Note: the PDK is modified. The flow below ran on ASAP7 with modified .lib files, in which the cells' delays, pin capacitances and power were randomly rescaled. The results are therefore not those of the original ASAP7. The other PDK files (.lef, .gds, wire RC) are unchanged.

==> config.mk <==
export PLATFORM = asap7
export DESIGN_NAME = proc_control
export DESIGN_NICKNAME = d
export VERILOG_FILES = /design/src/rtl/proc_control.sv
export SDC_FILE = /design/constraint.sdc
export NUM_CORES = 1
export LEC_CHECK = 0
export ABC_AREA = 1
export ABC_CLOCK_PERIOD_IN_PS = 120
export BC_NLDM_LIB_FILES = /design/modified/asap7sc7p5t_AO_RVT_FF_nldm_211120.lib /design/modified/asap7sc7p5t_INVBUF_RVT_FF_nldm_220122.lib /design/modified/asap7sc7p5t_OA_RVT_FF_nldm_211120.lib /design/modified/asap7sc7p5t_SIMPLE_RVT_FF_nldm_211120.lib /design/modified/asap7sc7p5t_SEQ_RVT_FF_nldm_220123.lib
export BUFFER_PORTS_ARGS = -buffer_cell BUFx3_ASAP7_75t_R
export CAP_MARGIN = 20
export CORE_UTILIZATION = 25
export CORNER = BC
export CTS_CLUSTER_DIAMETER = 25
export DETAILED_ROUTE_END_ITERATION = 16
export PLACE_DENSITY = 0.54
export SYNTH_ARGS = -nofsm -noshare
export SYNTH_HDL_FRONTEND = slang
export SYNTH_SLANG_ARGS = --single-unit
==> constraint.sdc <==
# times in ps, capacitances in fF
create_clock -name clock -period 120 [get_ports clock]
set_clock_uncertainty 5 [all_clocks]
set_input_delay 6 -clock clock [delete_from_list [all_inputs] [get_ports clock]]
set_output_delay 6 -clock clock [all_outputs]
set_load 10 [all_outputs]
==> src/rtl/proc_control.sv <==
// Instruction-sequencing control unit: latches an instruction in T0, then steps T1..T3 strobes.
// Optional mvnz (op 100) is enabled by defining PROC_CTRL_MVNZ_EN.
module proc_control #(
    parameter int DATA_WIDTH = 16,
    parameter int REG_SEL_W  = 3
) (
    input  logic                      clock,
    input  logic                      resetn,
    input  logic                      run,
    input  logic [DATA_WIDTH-1:0]     din,
    input  logic                      g_zero,
    output logic                      irin,
    output logic [2**REG_SEL_W-1:0]   rin,
    output logic [2**REG_SEL_W-1:0]   rout,
    output logic                      gout,
    output logic                      dinout,
    output logic                      ain,
    output logic                      gin,
    output logic                      sub,
    output logic                      done,
    output logic                      illegal
);
    localparam int NREG = 2**REG_SEL_W;
    localparam int IR_W = 3 + 2*REG_SEL_W;

    localparam logic [1:0] T0 = 2'd0;
    localparam logic [1:0] T1 = 2'd1;
    localparam logic [1:0] T2 = 2'd2;
    localparam logic [1:0] T3 = 2'd3;

    localparam logic [2:0] OP_MV   = 3'b000;
    localparam logic [2:0] OP_MVI  = 3'b001;
    localparam logic [2:0] OP_ADD  = 3'b010;
    localparam logic [2:0] OP_SUB  = 3'b011;
`ifdef PROC_CTRL_MVNZ_EN
    localparam logic [2:0] OP_MVNZ = 3'b100;
`endif

    logic [1:0]           state_q, state_d;
    logic [IR_W-1:0]      ir_q, ir_d;
    logic [2:0]           op;
    logic [REG_SEL_W-1:0] x, y;

    assign op = ir_q[IR_W-1 -: 3];
    assign x  = ir_q[2*REG_SEL_W-1 -: REG_SEL_W];
    assign y  = ir_q[REG_SEL_W-1:0];

    // Only the low IR_W bits of din form the instruction; data in T1 goes straight to the bus.
    generate
        if (DATA_WIDTH > IR_W) begin : g_din_unused
            logic unused_din;
            assign unused_din = ^din[DATA_WIDTH-1:IR_W];
        end
    endgenerate
`ifndef PROC_CTRL_MVNZ_EN
    logic unused_g_zero;
    assign unused_g_zero = g_zero;
`endif

    function automatic logic [NREG-1:0] sel1h(input logic [REG_SEL_W-1:0] s);
        sel1h    = '0;
        sel1h[s] = 1'b1;
    endfunction

    always_ff @(posedge clock or negedge resetn) begin
        if (!resetn) begin
            state_q <= T0;
            ir_q    <= '0;
        end else begin
            state_q <= state_d;
            ir_q    <= ir_d;
        end
    end

    always_comb begin
        state_d = state_q;
        ir_d    = ir_q;
        irin    = 1'b0;
        rin     = '0;
        rout    = '0;
        gout    = 1'b0;
        dinout  = 1'b0;
        ain     = 1'b0;
        gin     = 1'b0;
        sub     = 1'b0;
        done    = 1'b0;
        illegal = 1'b0;
        case (state_q)
            T0: begin
                irin = run;
                if (run) begin
                    ir_d    = din[IR_W-1:0];
                    state_d = T1;
                end
            end
            T1: begin
                case (op)
                    OP_MV: begin
                        rout    = sel1h(y);
                        rin     = sel1h(x);
                        done    = 1'b1;
                        state_d = T0;
                    end
                    OP_MVI: begin
                        dinout  = 1'b1;
                        rin     = sel1h(x);
                        done    = 1'b1;
                        state_d = T0;
                    end
                    OP_ADD, OP_SUB: begin
                        rout    = sel1h(x);
                        ain     = 1'b1;
                        state_d = T2;
                    end
`ifdef PROC_CTRL_MVNZ_EN
                    OP_MVNZ: begin
                        if (!g_zero) begin
                            rout = sel1h(y);
                            rin  = sel1h(x);
                        end
                        done    = 1'b1;
                        state_d = T0;
                    end
`endif
                    default: begin
                        illegal = 1'b1;
                        done    = 1'b1;
                        state_d = T0;
                    end
                endcase
            end
            T2: begin
                rout    = sel1h(y);
                gin     = 1'b1;
                sub     = (op == OP_SUB);
                state_d = T3;
            end
            // sub stays asserted through write-back so the ALU mode is stable; G is not reloaded.
            T3: begin
                gout    = 1'b1;
                rin     = sel1h(x);
                sub     = (op == OP_SUB);
                done    = 1'b1;
                state_d = T0;
            end
            default: state_d = T0;
        endcase
    end
endmodule
==> asap7_excerpts/config.mk <==
# Some lines of asap7/config.mk
# The design's config.mk overrides what is set with ?=.
export DONT_USE_CELLS          = *x1p*_ASAP7* *xp*_ASAP7*
export DONT_USE_CELLS          += SDF* ICG*
export MIN_ROUTING_LAYER       ?= M2
export MIN_CLK_ROUTING_LAYER   ?= M4
export MAX_ROUTING_LAYER       ?= M7
==> asap7_excerpts/tech.lef <==
# Some lines of asap7/lef/asap7_tech_1x_201209.lef
LAYER M1
  TYPE ROUTING ;
  DIRECTION VERTICAL ;
  PITCH 0.036 ;
  WIDTH 0.018 ;
END M1
LAYER M2
  TYPE ROUTING ;
  DIRECTION HORIZONTAL ;
  WIDTH 0.018 ;
  PITCH 0.045 0.036 ;
END M2
LAYER M3
  TYPE ROUTING ;
  DIRECTION VERTICAL ;
  PITCH 0.036 ;
  WIDTH 0.018 ;
END M3
LAYER M4
  TYPE ROUTING ;
  DIRECTION HORIZONTAL ;
  PITCH 0.048 ;
  WIDTH 0.024 ;
END M4
LAYER M5
  TYPE ROUTING ;
  DIRECTION VERTICAL ;
  PITCH 0.048 ;
  WIDTH 0.024 ;
END M5
LAYER M6
  TYPE ROUTING ;
  DIRECTION HORIZONTAL ;
  PITCH 0.064 ;
  WIDTH 0.032 ;
END M6
LAYER M7
  TYPE ROUTING ;
  DIRECTION VERTICAL ;
  PITCH 0.064 ;
  WIDTH 0.032 ;
  TYPE ROUTING ;
  DIRECTION VERTICAL ;
END M7
# Some lines of asap7/lef/asap7sc7p5t_28_R_1x_220121a.lef
SITE asap7sc7p5t
  CLASS CORE ;
  SIZE 0.054 BY 0.270 ;
END asap7sc7p5t
==> asap7_excerpts/setRC.tcl <==
# Some lines of asap7/setRC.tcl
# kohm/um and fF/um, for estimates until the routed wires are extracted.
set_layer_rc -layer M2 -resistance 4.62311E-02 -capacitance 1.84542E-01
set_layer_rc -layer M3 -resistance 3.63251E-02 -capacitance 1.53955E-01
set_layer_rc -layer M4 -resistance 2.03083E-02 -capacitance 1.89434E-01
set_layer_rc -layer M5 -resistance 1.93005E-02 -capacitance 1.71593E-01
set_layer_rc -layer M6 -resistance 1.18619E-02 -capacitance 1.76146E-01
set_layer_rc -layer M7 -resistance 1.25311E-02 -capacitance 1.47030E-01
set_wire_rc -signal -resistance 3.23151E-02 -capacitance 1.73323E-01
set_wire_rc -clock -resistance 5.13971E-02 -capacitance 1.44549E-01
==> asap7_excerpts/modified/cells.lib <==
/* modified .lib (not the original values) */
/* An excerpt, not the whole library; the values are the modified ones that the flow read. Cells:
   for some kinds of gate, the type with the most instances after synthesis of run 1. It also covers
   part of the worst setup path after synthesis of run 1. Some of that path's arcs have their delay
   table, with only the index points near the path's slews and loads. The other tables are samples,
   cut to their first index points. All files have the units and conditions of the first. Other
   cells, attributes and tables are omitted. */
/* /design/modified/asap7sc7p5t_AO_RVT_FF_nldm_211120.lib (modified) */
library (asap7sc7p5t_AO_RVT_FF_nldm_211120) {
  delay_model : table_lookup;
  capacitive_load_unit (1,ff);
  leakage_power_unit : "1pW";
  time_unit : "1ps";
  voltage_unit : "1V";
  nom_voltage : 0.77;
  lu_table_template (delay_template_7x7_x1) {
    variable_1 : input_net_transition;
    variable_2 : total_output_net_capacitance;
  }
  cell (AO21x2_ASAP7_75t_R) {
    area : 0.10206;
    leakage_power () {
      value : 173.348;
    }
    pin (Y) {
      direction : output;
      function : "(A1 * A2) + (B)";
      timing () {
        related_pin : "A1";
        timing_sense : positive_unate;
        timing_type : combinational;
        cell_rise (delay_template_7x7_x1) {
          index_1 ("5, 10, 20");
          index_2 ("1.44, 2.88");
          values ( \
            "16.0295, 18.7377", \
            "17.0208, 19.7286", \
            "18.8871, 21.5896" \
          );
        }
      }
    }
    pin (A1) {
      direction : input;
      capacitance : 0.625831;
    }
    pin (A2) {
      direction : input;
      capacitance : 0.641914;
    }
    pin (B) {
      direction : input;
      capacitance : 0.642169;
    }
  }
}
/* /design/modified/asap7sc7p5t_INVBUF_RVT_FF_nldm_220122.lib (modified) */
library (asap7sc7p5t_INVBUF_RVT_FF_nldm_211120) {
  lu_table_template (delay_template_7x7_x1) {
    variable_1 : input_net_transition;
    variable_2 : total_output_net_capacitance;
  }
  cell (BUFx4f_ASAP7_75t_R) {
    area : 0.11664;
    leakage_power () {
      value : 240.061;
    }
    pin (Y) {
      direction : output;
      function : "A";
      timing () {
        related_pin : "A";
        timing_sense : positive_unate;
        timing_type : combinational;
        cell_rise (delay_template_7x7_x1) {
          index_1 ("5, 10, 20");
          index_2 ("2.88, 5.76, 11.52");
          values ( \
            "9.50372, 11.3, 14.445", \
            "10.6844, 12.4517, 15.6198", \
            "12.7154, 14.4876, 17.6418" \
          );
        }
      }
    }
    pin (A) {
      direction : input;
      capacitance : 1.19895;
    }
  }
  cell (INVx1_ASAP7_75t_R) {
    area : 0.04374;
    leakage_power () {
      value : 70.451;
    }
    pin (Y) {
      direction : output;
      function : "!A";
    }
    pin (A) {
      direction : input;
      capacitance : 0.724739;
    }
  }
  cell (INVx3_ASAP7_75t_R) {
    area : 0.0729;
    pin (Y) {
      direction : output;
      function : "!A";
      timing () {
        related_pin : "A";
        timing_sense : negative_unate;
        timing_type : combinational;
        cell_fall (delay_template_7x7_x1) {
          index_1 ("10, 20, 40, 80");
          index_2 ("2.88, 5.76, 11.52");
          values ( \
            "6.34408, 8.81896, 13.1663", \
            "8.07229, 11.338, 16.378", \
            "10.1691, 14.5655, 21.2816", \
            "12.7166, 18.6035, 27.5844" \
          );
        }
      }
    }
    pin (A) {
      direction : input;
      capacitance : 2.07702;
    }
  }
}
/* /design/modified/asap7sc7p5t_OA_RVT_FF_nldm_211120.lib (modified) */
library (asap7sc7p5t_OA_RVT_FF_nldm_211120) {
  lu_table_template (delay_template_7x7_x1) {
    variable_1 : input_net_transition;
    variable_2 : total_output_net_capacitance;
  }
  power_lut_template (power_template_7x7_x1) {
    variable_1 : input_transition_time;
    variable_2 : total_output_net_capacitance;
  }
  cell (OAI21x1_ASAP7_75t_R) {
    area : 0.11664;
    leakage_power () {
      value : 117.215;
    }
    pin (Y) {
      direction : output;
      function : "(!A1 * !A2) + (!B)";
      timing () {
        related_pin : "A2";
        timing_sense : negative_unate;
        timing_type : combinational;
        cell_rise (delay_template_7x7_x1) {
          index_1 ("20, 40");
          index_2 ("5.76, 11.52");
          values ( \
            "20.3173, 32.6007", \
            "24.187, 36.5051" \
          );
        }
      }
      internal_power () {
        related_pin : "B";
        when : "(!A1 * A2)";
        rise_power (power_template_7x7_x1) {
          index_1 ("5, 10, 20");
          index_2 ("0.72, 1.44");
          values ( \
            "0.381081, 0.38845", \
            "0.372253, 0.3767", \
            "0.372359, 0.375733" \
          );
        }
      }
    }
    pin (A1) {
      direction : input;
      capacitance : 0.966584;
    }
    pin (A2) {
      direction : input;
      capacitance : 0.841558;
    }
    pin (B) {
      direction : input;
      capacitance : 1.07553;
    }
  }
}
/* /design/modified/asap7sc7p5t_SIMPLE_RVT_FF_nldm_211120.lib (modified) */
library (asap7sc7p5t_SIMPLE_RVT_FF_nldm_250407) {
  lu_table_template (delay_template_7x7) {
    variable_1 : input_net_transition;
    variable_2 : total_output_net_capacitance;
  }
  power_lut_template (power_template_7x7) {
    variable_1 : input_transition_time;
    variable_2 : total_output_net_capacitance;
  }
  cell (AND2x2_ASAP7_75t_R) {
    area : 0.08748;
    cell_leakage_power : 115.151;
    leakage_power () {
      value : 115.151;
    }
    pin (Y) {
      direction : output;
      function : "(A * B)";
      timing () {
        related_pin : "A";
        timing_sense : positive_unate;
        timing_type : combinational;
        cell_rise (delay_template_7x7) {
          index_1 ("5, 10, 20");
          index_2 ("1.44, 2.88");
          values ( \
            "10.9948, 12.8775", \
            "11.7287, 13.6096", \
            "13.0384, 14.9293" \
          );
        }
      }
    }
    pin (A) {
      direction : input;
      capacitance : 0.576838;
    }
    pin (B) {
      direction : input;
      capacitance : 0.588551;
    }
  }
  cell (NAND2x1_ASAP7_75t_R) {
    area : 0.08748;
    cell_leakage_power : 119.757;
    leakage_power () {
      value : 119.757;
    }
    pin (Y) {
      direction : output;
      function : "(!A) + (!B)";
      timing () {
        related_pin : "A";
        timing_sense : negative_unate;
        timing_type : combinational;
        cell_rise (delay_template_7x7) {
          index_1 ("5, 10, 20");
          index_2 ("0.72, 1.44, 2.88");
          values ( \
            "7.21209, 9.0742, 12.6938", \
            "8.7364, 10.6096, 14.2539", \
            "11.4337, 13.6625, 17.4505" \
          );
        }
      }
      internal_power () {
        related_pin : "B";
        rise_power (power_template_7x7) {
          index_1 ("5, 10, 20");
          index_2 ("0.72, 1.44");
          values ( \
            "0.258992, 0.283162", \
            "0.236216, 0.257186", \
            "0.228164, 0.240709" \
          );
        }
      }
    }
    pin (A) {
      direction : input;
      capacitance : 1.00345;
    }
    pin (B) {
      direction : input;
      capacitance : 1.00491;
    }
  }
  cell (NOR2x1_ASAP7_75t_R) {
    area : 0.08748;
    cell_leakage_power : 58.7173;
    leakage_power () {
      value : 58.7173;
    }
    pin (Y) {
      direction : output;
      function : "(!A * !B)";
      timing () {
        related_pin : "A";
        timing_sense : negative_unate;
        timing_type : combinational;
        cell_fall (delay_template_7x7) {
          index_1 ("40, 80");
          index_2 ("2.88, 5.76, 11.52, 23.04");
          values ( \
            "16.1665, 22.176, 32.2724, 52.0656", \
            "21.088, 28.9724, 41.3801, 61.6678" \
          );
        }
      }
      timing () {
        related_pin : "B";
        timing_sense : negative_unate;
        timing_type : combinational;
        cell_rise (delay_template_7x7) {
          index_1 ("5, 10, 20");
          index_2 ("2.88, 5.76, 11.52");
          values ( \
            "8.67287, 14.17, 25.0752", \
            "9.80182, 15.3196, 26.2446", \
            "12.1126, 17.6577, 28.6044" \
          );
        }
      }
    }
    pin (A) {
      direction : input;
      capacitance : 0.795291;
    }
    pin (B) {
      direction : input;
      capacitance : 0.806059;
    }
  }
  cell (OR3x1_ASAP7_75t_R) {
    area : 0.08748;
    cell_leakage_power : 160.903;
    leakage_power () {
      value : 160.903;
    }
    pin (Y) {
      direction : output;
      function : "(A) + (B) + (C)";
      timing () {
        related_pin : "A";
        timing_sense : positive_unate;
        timing_type : combinational;
        cell_rise (delay_template_7x7) {
          index_1 ("5, 10");
          index_2 ("0.72, 1.44, 2.88");
          values ( \
            "9.08683, 10.9802, 14.5289", \
            "10.3669, 12.2626, 15.8182" \
          );
        }
      }
    }
    pin (A) {
      direction : input;
      capacitance : 0.588326;
    }
    pin (B) {
      direction : input;
      capacitance : 0.551868;
    }
    pin (C) {
      direction : input;
      capacitance : 0.581641;
    }
  }
  cell (TIEHIx1_ASAP7_75t_R) {
    area : 0.04374;
    cell_leakage_power : 0.951331;
    leakage_power () {
      value : 0.951331;
    }
    pin (H) {
      direction : output;
      function : "1";
    }
  }
}
/* /design/modified/asap7sc7p5t_SEQ_RVT_FF_nldm_220123.lib (modified) */
library (asap7sc7p5t_SEQ_RVT_FF_nldm_220123) {
  lu_table_template (delay_template_7x7) {
    variable_1 : input_net_transition;
    variable_2 : total_output_net_capacitance;
  }
  power_lut_template (passive_power_template_7x1) {
    variable_1 : input_transition_time;
  }
  cell (DFFASRHQNx1_ASAP7_75t_R) {
    area : 0.37908;
    leakage_power () {
      value : 417.569;
    }
    pin (QN) {
      direction : output;
      function : "IQN";
      timing () {
        related_pin : "CLK";
        timing_sense : non_unate;
        timing_type : rising_edge;
        cell_rise (delay_template_7x7) {
          index_1 ("5, 10, 20");
          index_2 ("2.88, 5.76");
          values ( \
            "30.0985, 36.3892", \
            "31.0917, 37.3811", \
            "32.8517, 39.1431" \
          );
        }
      }
    }
    pin (CLK) {
      direction : input;
      capacitance : 0.508184;
      internal_power () {
        when : "(!D * !RESETN * !SETN * !QN)";
        rise_power (passive_power_template_7x1) {
          index_1 ("5, 10, 20");
          values ( \
            "0.464955, 0.458227, 0.451711" \
          );
        }
      }
    }
    pin (D) {
      direction : input;
      capacitance : 0.629663;
    }
    pin (RESETN) {
      direction : input;
      capacitance : 0.810938;
    }
    pin (SETN) {
      direction : input;
      capacitance : 1.1761;
    }
    ff (IQN,IQNN) {
      clear : "!SETN";
      clocked_on : "CLK";
      next_state : "!D";
      preset : "!RESETN";
    }
  }
}
# results with the modified .lib
==> Use of the excerpt's cells after synthesis of run 1 <==
{ "synth_cell_usage": {"columns": ["lib_cell", "count", "area_um2"], "rows": [
  ["NAND2x1", 18, 1.575],
  ["OAI21x1", 17, 1.983],
  ["DFFASRHQNx1", 11, 4.170],
  ["AND2x2", 9, 0.787],
  ["OR3x1", 8, 0.700],
  ["INVx1", 8, 0.350],
  ["NOR2x1", 5, 0.437],
  ["BUFx4f", 1, 0.117],
  ["AO21x2", 1, 0.102],
  ["INVx3", 1, 0.073],
  ["TIEHIx1", 1, 0.044],
  ["other types (11)", 20, 1.968],
  ["total", 100, 12.306]
]} }

==> Worst setup path after synthesis of run 1, arc by arc <==
Ideal clock, no wire load.
{ "synth_launch": {"path_kind": "reg-to-output", "launch_clk_at_ps": 0.0} }
{ "synth_path_arcs": {"columns": ["lib_cell", "arc", "edges", "input_slew_ps", "load_fF", "arc_delay_ps"], "rows": [
  ["DFFASRHQNx1", "CLK to QN", "rise to rise", 0.0, 4.77, 33.2],
  ["INVx3", "A to Y", "rise to fall", 24.8, 4.48, 10.5],
  ["NOR2x1", "B to Y", "fall to rise", 12.8, 11.40, 26.7],
  ["NOR2x1", "A to Y", "rise to fall", 51.1, 6.73, 25.9],
  ["OAI21x1", "A2 to Y", "fall to rise", 33.2, 10.00, 31.9]
]} }
{ "synth_path_end": {"t_arrival_ps": 128.3, "t_required_ps": 109.0, "setup_slack_ps": -19.3} }

# results with the modified .lib
==> results of run 1 <==
## worst paths after layout
path | startpoint | endpoint | slack, ps | cells past startpoint
worst max-delay path | ir_q[7] | rin[7] | -18 | 5
max in group asynchronous | resetn | ir_q[1] | 93 | 4
worst min-delay path | run | state_q[0] | 2 | 3
worst min register to register | ir_q[6] | ir_q[6] | 24 | 1
worst max register to register | state_q[1] | ir_q[1] | -3 | 7
min in group asynchronous | resetn | state_q[0] | 6 | 4
## repair_timing
item,4_1_cts,5_1_grt
pin swaps,13,6
hold endpoints to repair,21,0
gates cloned,1,2
gates resized for setup,41,9
setup buffers,10,2
endpoints found under the setup margin,21,31
hold buffers,22,0
## sequential cells by signal, indices dropped and copies added, names as in the netlist
signal	count
ir_q	9
state_q	2
## routing by layer
metal | part of all wire, % | GRT usage, % | vias to the layer above
M2 | 38 | 9.656 | 611
M5 | 4.8 | 2.017 | 0
M4 | 9.0 | 1.719 | 16
M3 | 48 | 9.390 | 56
M1 | - | - | 500
M6 | 0 | 0 | 0
M7 | 0 | 0 | -
## worst max-delay path, stage by stage (launching register included)
cell	delay, ps
DFFASRHQNx1	32
BUFx3	13
AND2x2	10
OA21x2	20
AND2x2	14
BUFx6f	12
## synth_stat cells
cell,number
NAND3x1,1
AND3x1,9
NOR2x1,5
NAND2x1,18
AO21x2,1
AND2x2,9
TIEHIx1,1
OAI21x1,17
INVx2,1
BUFx2,1
AND4x2,1
AND4x1,1
NAND2x2,1
INVx1,8
OA21x2,2
NOR2x2,1
BUFx3,1
BUFx4f,1
DFFASRHQNx1,11
OR3x1,8
AO21x1,1
INVx3,1
## cells by family (layout without fill, tap and decap cells)
group / count (synthesis) / after routing / share of synthesized area [%]
buffers and inverters: 13 / 93 / 6.161
AO/OA/AOI/OAI: 21 / 21 / 19.31
other: 1 / 11 / 0.3555
AND/OR/NAND/NOR: 54 / 55 / 40.28
flip-flops: 11 / 11 / 33.89
## report_power, final
part | switching [mW] | internal, mW
clock | 0.0481 | 0.0418
sequential | 0.0823 | 0.318
combinational | 0.625 | 0.514
## final cells by class
class	instances	area share [%]
multi-input combinational	76	33.69
sequential	11	17.94
clock buffer	4	1.255
tie	11	2.070
timing repair buffer	79	36.64
inverter	10	2.133
tap	50	6.274
==> impl_results.md, run 1 <==
* Post-route ant nets at 0
* CTS tree: done
* Number of DRC markers in iteration 0 at 3
* Clock Sinks at 11
* Core ar. at 47.02 sq um
* Vias at 1183
* Layout Utilization at 49.43%
* Max_slew headroom at 90.99%
* Remaining DRCs at 0
* Clock Path Buffers at 2
* Design Area, Final at 23.24 sq um
* Die width at 9.015 microns
* ANT cells at 0
* WHS at 1.522 ps
* Post-synth top area share at 33.89%
* DP Area at 17.89 sq um
* Syn Inst Count at 100
* Global-route wire length before repair at 479 microns
* Count of input and output buffers at 35
* Tmin final at 137.8 ps
* Fraction of layout cells with a size suffix above 1 at 56.02%
* Final setup violation count at 30
* CP Launch Type: flop
* Pre-CTS WS at 0.4459 ps
* M3 Wirelength at 149 microns
* FF/Latch Area at 4.170 sq um
* Vias in the first global route at 1176
* Die area at 81.27 sq um
* Vias/cell at 4.909
* Library cells used by synthesis at 22
* Commonest non-fill, non-tap cell in the layout: BUFx3
* VDD IR-drop max at 10820 uV
* Yosys reg bits at 11
* CP Data Arrival Time at 127 ps
* TritonRoute pass-1 iters at 3
* Mean Syn Cell Area at 0.1231 sq um
* I/O pin count at 44
* Leak Pwr at 23.49 nW
* WL/cell at 1.290 microns
* Syn-to-layout area delta at 88.86%
* Cell Area, Synth at 12.31 sq um
* FMAX at 7255 MHz
* Worst-path clk slew at 13 ps
* CP Max Fanout at 8
* CTS buffer count at 3
* Status: finished, violations left
* Filler Cell Count at 261
* Die Ht at 9.015 microns
* Inst Count DP at 201
* WL final at 311 microns
* Num rows at 25
* Initial Util at 26.17%
* Max Cap Violations at 0
* WS Path Type: reg2out
* GPL Wtd Cong at 0.5269
* CTS HTree Levels at 1
* Total power at 1.630 mW
* Setup WS post-layout at -17.83 ps
* Power Density at 70110 nW/um^2
* Final nets at 212
* WL M2 at 118 microns
* Slew of the pin with the lowest slew margin at 28.82 ps
* WP data required at 109 ps
* Final Hold Fails at 0
* Worst-Skew Late Latency at 23 ps
* M4 wire len at 28 microns
* Ys Warns at 1
* DP HPWL at 236 microns
* Crit path capture type: output port
* Largest net degree at the start of global routing at 19
* Cell type with the highest aggregate area in the netlist: DFFASRHQNx1
* Setup TNS at -315.4 ps
* GR Overflow Total at 0
* Multi-input gate area at 7.829 sq um
* GRT Resource Usage Total at 4.669%
* Area contributors post-synth: DFFASRHQNx1 (34%), OAI21x1 (16%), NAND2x1 (13%)
* Violated checks: setup timing
* RSZ-0062 raised after global routing: true
* Most frequent cells in the layout: BUFx3 (30), BUFx2 (26), BUFx6f (24), NAND2x1 (17), OAI21x1 (17)
* Clk root buf: BUFx2
* Final worst path period share at 114.9%
* Slew Viols, Final at 0
* Seq/Total Area, Yosys at 33.89%
* Non-Filler Instances at 241
* Hold Crit Class: in2reg
Note: power is estimated with default switching activity, not from simulation.
==> run 2, diff against run 1 <==
--- a/config.mk
+++ b/config.mk
@@ -6,7 +6,7 @@
 export NUM_CORES = 1
 export LEC_CHECK = 0
 export ABC_AREA = 1
-export ABC_CLOCK_PERIOD_IN_PS = 120
+export ABC_CLOCK_PERIOD_IN_PS = 145
 export BC_NLDM_LIB_FILES = /design/modified/asap7sc7p5t_AO_RVT_FF_nldm_211120.lib /design/modified/asap7sc7p5t_INVBUF_RVT_FF_nldm_220122.lib /design/modified/asap7sc7p5t_OA_RVT_FF_nldm_211120.lib /design/modified/asap7sc7p5t_SIMPLE_RVT_FF_nldm_211120.lib /design/modified/asap7sc7p5t_SEQ_RVT_FF_nldm_220123.lib
 export BUFFER_PORTS_ARGS = -buffer_cell BUFx3_ASAP7_75t_R
 export CAP_MARGIN = 20
==> constraint.sdc (replaced) <==
# times in ps, capacitances in fF
create_clock -name clock -period 145 [get_ports clock]
set_clock_uncertainty 5 [all_clocks]
set_input_delay 7.25 -clock clock [delete_from_list [all_inputs] [get_ports clock]]
set_output_delay 7.25 -clock clock [all_outputs]
set_load 10 [all_outputs]
# results with the modified .lib
==> run 2 against run 1 <==
  * The flow now finishes without violations
  * Setup slack better by 20 ps
  * Critical path depth did not move
  * Wire length fell by 1.3%
  * Critical path type unchanged
==> impl_results.md, run 2 (same netlist as run 1, synthesis figures left out) <==
* Count of input and output buffers at 35 (unchanged)
* Leak Pwr at 20.61 nW (-12%)
* Die area at 81.27 sq um (unchanged)
* Clk root buf: BUFx2
* CP Launch Type: flop
* DP HPWL at 228.6 microns (-3.1%)
* Clock Sinks at 11 (unchanged)
* Clock Path Buffers at 2 (unchanged)
* Hold Crit Class: in2reg
* GRT Resource Usage Total at 4.723% (+0.054 points)
* CTS buffer count at 3 (unchanged)
* Crit path capture type: output port
* Setup WS post-layout at 2.658 ps (+20.49 ps)
* Top layer in use: M5
* WL M2 at 123 microns (+4.2%)
* Total power at 1.262 mW (-23%)
* Initial Util at 26.17% (unchanged)
* M3 Wirelength at 150 microns (+0.67%)
* Post-route ant nets at 0 (unchanged)
* CP delay by family, top: flip-flops
* CTS tree: done
* Max Cap Violations at 0 (unchanged)
* WP data required at 133 ps (+24 ps)
* Power Density at 58940 nW/um^2 (-16%)
* Commonest non-fill, non-tap cell in the layout: BUFx3
* WHS at 2.405 ps (+0.8829 ps)
* Hold endpoint: state_q[0]
* Slew of the pin with the lowest slew margin at 34.27 ps (+5.441 ps)
* Worst-path clk slew at 13 ps (about the same)
* Pre-CTS WS at 18.47 ps (+18.03 ps)
* Hold Path Origin: run
* WS Path Type: reg2out
* Largest net degree at the start of global routing at 20 (+1)
* Final nets at 202 (-4.7%)
* Worst r2r path cells at 5 (-2)
* Tmin final at 142.3 ps
* Hold depth at 3 (unchanged)
* Fraction of layout cells with a size suffix above 1 at 51.38% (-4.6 points)
* Slowest cell on the critical path: DFFASRHQNx1
* Critical path, cell by cell: BUFx3, AND2x4, OA21x2, AND2x2, BUFx6f
* Die Ht at 9.015 microns (unchanged)
* R2r setup slk at 28 ps (+31 ps)
* Remaining DRCs at 0 (unchanged)
* Core ar. at 47.02 sq um (unchanged)
* Syn-to-layout area delta at 73.93%
* CP Data Arrival Time at 130 ps (+3 ps)
* Vias in the first global route at 1183 (+0.60%)
* Slowest stage delay, CP at 35 ps (+3 ps)
* VDD IR-drop max at 8188 uV (-24%)
* M4 wire len at 25 microns (-11%)
* Final setup violation count at 0 (-100%)
* Largest registers: ir_q: 9 flops, state_q: 2 flops
* TritonRoute pass-1 iters at 3 (unchanged)
* Vias at 1154 (-2.5%)
* Vias/cell at 4.996 (+1.8%)
* CP Max Fanout at 8 (unchanged)
* Max_slew headroom at 89.29% (-1.7 points)
* Number of DRC markers in iteration 0 at 3 (unchanged)
* Largest register FFs at 9 (unchanged)
* Die width at 9.015 microns (unchanged)
* Worst R2R End: ir_q[1]
* CTS HTree Levels at 1 (unchanged)
* ANT cells at 0 (unchanged)
* Most frequent cells in the layout: BUFx3 (29), BUFx2 (25), NAND2x1 (17), OAI21x1 (17), BUFx6f (16)
* Worst-Skew Late Latency at 23 ps (about the same)
* Num rows at 25 (unchanged)
* Final worst path period share at 98.17%
* Worst r2r src: state_q[1]
* WL/cell at 1.329 microns (+3.0%)
* Global-route wire length before repair at 493 microns (+2.9%)
* CP bufs+invs at 2 (unchanged)
* FMAX at 7025 MHz
* GR Overflow Total at 0 (unchanged)
* I/O pin count at 44 (unchanged)
* RSZ-0062 raised after global routing: true
* Largest Register: ir_q
* GPL Wtd Cong at 0.5184 (-1.6%)
* Final Hold Fails at 0 (unchanged)
* Slew Viols, Final at 0 (unchanged)
* Status: finished, final reports clean
* Setup TNS at 0 ps (+315.4 ps)
* WL final at 307 microns (-1.3%)
-- run 2: cell types whose count changed in the layout (fill, tap and decap cells not counted), moves of 2 or more --
| cell | change |
|---|---|
| BUFx12f | -3 |
| BUFx4f | +2 |
| BUFx6f | -8 |
| NOR2x1 | +2 |
| NOR2x2 | -2 |
-- run 2: routing by layer --
metal	track usage [%]	vias to the layer above
M1	-	480
M2	10.11	608
M3	9.671	49
M4	2.083	17
M5	1.036	0
M6	0	0
M7	0	-
-- run 2: worst max path at each step --
stage	start	end	slack, ps	depth (start not counted)
final	ir_q[8]	rin[2]	3	5
after global routing	ir_q[7]	rout[6]	-2	6
after CTS	state_q[0]	rout[1]	-0.9	6
after detailed placement	state_q[0]	rout[3]	18	6
after global placement	state_q[0]	rout[1]	19	6
after floorplan	state_q[0]	rout[0]	4	4
-- run 2: power breakdown --
part / total (mW) / switching, mW / leakage [nW] / internal, mW
clock network: 0.113 / 0.0434 / 0.495 / 0.0697
registers: 0.355 / 0.0916 / 2.75 / 0.263
logic: 0.794 / 0.464 / 17.4 / 0.330
total: 1.26 / 0.599 / 20.6 / 0.663
-- run 2: cell type report --
class | instances | area [sq um]
Clock buffer | 4 | 0.4520
Inverter | 10 | 0.4811
Tap cell | 50 | 1.458
Fill cell | 269 | 25.62
Sequential cell | 11 | 4.170
Timing Repair Buffer | 69 | 6.707
Multi-Input combinational cell | 76 | 7.655
Tie cell | 11 | 0.4811
-- run 2: repair_timing --
action	4_1_cts	5_1_grt
pin swaps	1	14
setup buffers	7	4
hold buffers	22	0
endpoints found under the setup margin	8	17
resized for setup	0	30
cloned	0	1
hold endpoints to repair	21	0
-- run 2: per-stage QoR --
| stage | util, % | area, sq um | cells |
|---|---|---|---|
| 2_1_floorplan | - | 12.74 | 110 |
| 3_3_place_gp | 36.31 | 17.07 | 193 |
| 3_5_place_dp | 36.31 | 17.07 | 193 |
| 4_1_cts | 41.98 | 19.74 | 226 |
| 5_1_grt | 45.52 | 21.40 | 231 |
| 6_report | 45.52 | 21.40 | 231 |
-- run 2: worst min-delay path: stages --
cell and delay (ps):
BUFx2 8, BUFx3 9, AO21x1 14
==> run 3, diff against run 2 <==
--- a/config.mk
+++ b/config.mk
@@ -6,12 +6,12 @@
 export NUM_CORES = 1
 export LEC_CHECK = 0
 export ABC_AREA = 1
-export ABC_CLOCK_PERIOD_IN_PS = 145
 export BC_NLDM_LIB_FILES = /design/modified/asap7sc7p5t_AO_RVT_FF_nldm_211120.lib /design/modified/asap7sc7p5t_INVBUF_RVT_FF_nldm_220122.lib /design/modified/asap7sc7p5t_OA_RVT_FF_nldm_211120.lib /design/modified/asap7sc7p5t_SIMPLE_RVT_FF_nldm_211120.lib /design/modified/asap7sc7p5t_SEQ_RVT_FF_nldm_220123.lib
 export BUFFER_PORTS_ARGS = -buffer_cell BUFx3_ASAP7_75t_R
 export CAP_MARGIN = 20
 export CORE_UTILIZATION = 25
 export CORNER = BC
+export CTS_BUF_LIST = BUFx4_ASAP7_75t_R BUFx8_ASAP7_75t_R
 export CTS_CLUSTER_DIAMETER = 25
 export DETAILED_ROUTE_END_ITERATION = 16
 export PLACE_DENSITY = 0.54
# results with the modified .lib
==> run 3 against run 2 <==
  * Worst hold slack gained 0.55 ps
  * Sequential share of layout area grew 0.53 points
  * Global-route usage grew 0.23 points
  * Critical path type unchanged
  * Highest routed layer unchanged
==> impl_results.md, run 3 (same netlist as run 1, synthesis figures left out) <==
* Setup TNS at 0 ps (unchanged)
* GRT Resource Usage Total at 4.952% (+0.23 points)
* DP HPWL at 228.6 microns (unchanged)
* TritonRoute pass-1 iters at 3 (unchanged)
* Inst Count DP at 193 (unchanged)
* DP Area at 17.07 sq um (unchanged)
* M3 Usage GRT at 10.07% (+0.40 points)
* Clock Sinks at 11 (unchanged)
* WL/cell at 1.306 microns (-1.7%)
* Die area at 81.27 sq um (unchanged)
* Most used routing layer: M2
* WS Path Type: reg2out
* CTS buffer count at 3 (unchanged)
* Global-route wire length before repair at 514 microns (+4.3%)
* Die Ht at 9.015 microns (unchanged)
* FMAX at 6916 MHz (-1.6%)
* Non-Filler Instances at 232 (+0.43%)
* Die width at 9.015 microns (unchanged)
* WP data required at 133 ps (about the same)
* Fraction of layout cells with a size suffix above 1 at 51.10% (-0.28 points)
* Largest register FFs at 9 (unchanged)
* Max Cap Violations at 0 (unchanged)
* Worst-Skew Late Latency at 27 ps (+4 ps)
* Worst r2r path cells at 5 (unchanged)
* CTS tree: done
* Syn-to-layout area delta at 69.31%
* Total power at 1.213 mW (-3.8%)
* CP Launch Type: flop
* Count of input and output buffers at 35 (unchanged)
* Slew of the pin with the lowest slew margin at 34.11 ps (-0.1545 ps)
* Largest net degree at the start of global routing at 20 (unchanged)
* Clk root buf: BUFx4
* Final Hold Fails at 0 (unchanged)
* Crit path capture type: output port
* Number of DRC markers in iteration 0 at 2 (-1)
* I/O pin count at 44 (unchanged)
* Vias at 1137 (-1.5%)
* CP Data Arrival Time at 132 ps (+2 ps)
* FF/Latch Area at 4.170 sq um (unchanged)
* Design Area, Final at 20.83 sq um (-2.7%)
* Final nets at 203 (+0.50%)
* Most frequent cells in the layout: BUFx3 (37), BUFx2 (23), NAND2x1 (18), OAI21x1 (17)
* RSZ-0062 raised after global routing: true
* ANT cells at 0 (unchanged)
* Power Density at 58230 nW/um^2 (-1.2%)
* WL final at 303 microns (-1.3%)
* Num rows at 25 (unchanged)
* GRT M2 Usage at 10.58% (+0.47 points)
* Tmin final at 144.6 ps (+2.258 ps)
* Vias in the first global route at 1210 (+2.3%)
* VDD IR-drop max at 8148 uV (-0.49%)
* Leak Pwr at 19.31 nW (-6.3%)
* Largest Register: ir_q
* Max_slew headroom at 89.34% (about the same)
* GR Overflow Total at 0 (unchanged)
* M4 Use GR at 2.396% (+0.31 points)
* GPL Wtd Cong at 0.5184 (unchanged)
* Status: finished, final reports clean
* Slew Viols, Final at 0 (unchanged)
* Multi-input gate area at 7.538 sq um (-1.5%)
* CP Max Fanout at 5 (-3)
* Commonest non-fill, non-tap cell in the layout: BUFx3
* Clock Path Buffers at 2 (unchanged)
* Post-route ant nets at 0 (unchanged)
* Final setup violation count at 0 (unchanged)
* WHS at 2.950 ps (+0.5452 ps)
* CTS HTree Levels at 1 (unchanged)
* Initial Util at 26.17% (unchanged)
* Core ar. at 47.02 sq um (unchanged)
* Worst-path clk slew at 10 ps (-3 ps)
* Largest registers: ir_q: 9 flops, state_q: 2 flops
* Vias/cell at 4.901 (-1.9%)
* Hold Crit Class: in2async
* Remaining DRCs at 0 (unchanged)
* Final worst path period share at 99.72% (+1.6 points)
* Filler Cell Count at 272 (+1.1%)
## run 3: changes by cell type in the layout (fill, tap and decap cells not counted), sizes merged
cell | before | now
INV | 10 | 11
## run 3: layout make-up
class | instances | area share [%]
clock buffers | 3 | 1.470
well taps | 50 | 6.998
multi-input cells | 76 | 36.18
repair buffers | 70 | 30.44
tie cells | 11 | 2.309
inverters | 10 | 2.309
clock inverters | 1 | 0.2799
flip-flops and latches | 11 | 20.01
## run 3: stage by stage
step,worst slack [ps],utilization [%]
global placement,18.80,36.31
floorplan,4.449,-
global route,-3.891,44.31
finish,0.3996,44.31
detailed placement,18.47,36.31
CTS,0.09451,43.63
## run 3: path summary, 6_finish.rpt
check                      slack [ps]  startpoint       to
setup / recovery                  0.4  state_q[0]  rout[2]
hold / removal                      3      resetn  ir_q[7]
setup reg to reg                   28  state_q[1]  ir_q[1]
hold reg to reg                    23     ir_q[6]  ir_q[6]
max in group asynchronous         123      resetn  ir_q[5]
min in group clock                  4      din[0]  ir_q[0]
## run 3: worst max-delay path: stages (launching register included)
cell	delay (ps)
DFFASRHQNx1	32
INVx3	10
NAND2x2	14
NOR2x2	12
NAND2x1	11
OAI21x1	9
BUFx6f	13
## run 3: where the power goes
part	total, mW	internal (mW)	switching [mW]	leakage (nW)
sequential	0.348	0.264	0.0841	2.75
combinational	0.773	0.312	0.461	16.2
clock	0.0924	0.0487	0.0437	0.386
## run 3: repair_timing
item,4_1_cts,5_1_grt
pin swaps,1,6
hold endpoints to repair,21,0
gates cloned,1,0
resized for setup,8,5
setup endpoints to repair,16,17
setup buffers,10,1
hold buffers,23,0
## run 3: layer usage
metal  up-vias  wire length, microns
M7           -                     0
M6           0                     0
M5           0                     9
M4          17                    25
M3          50                   143
M2         588                   124
M1         482                     -
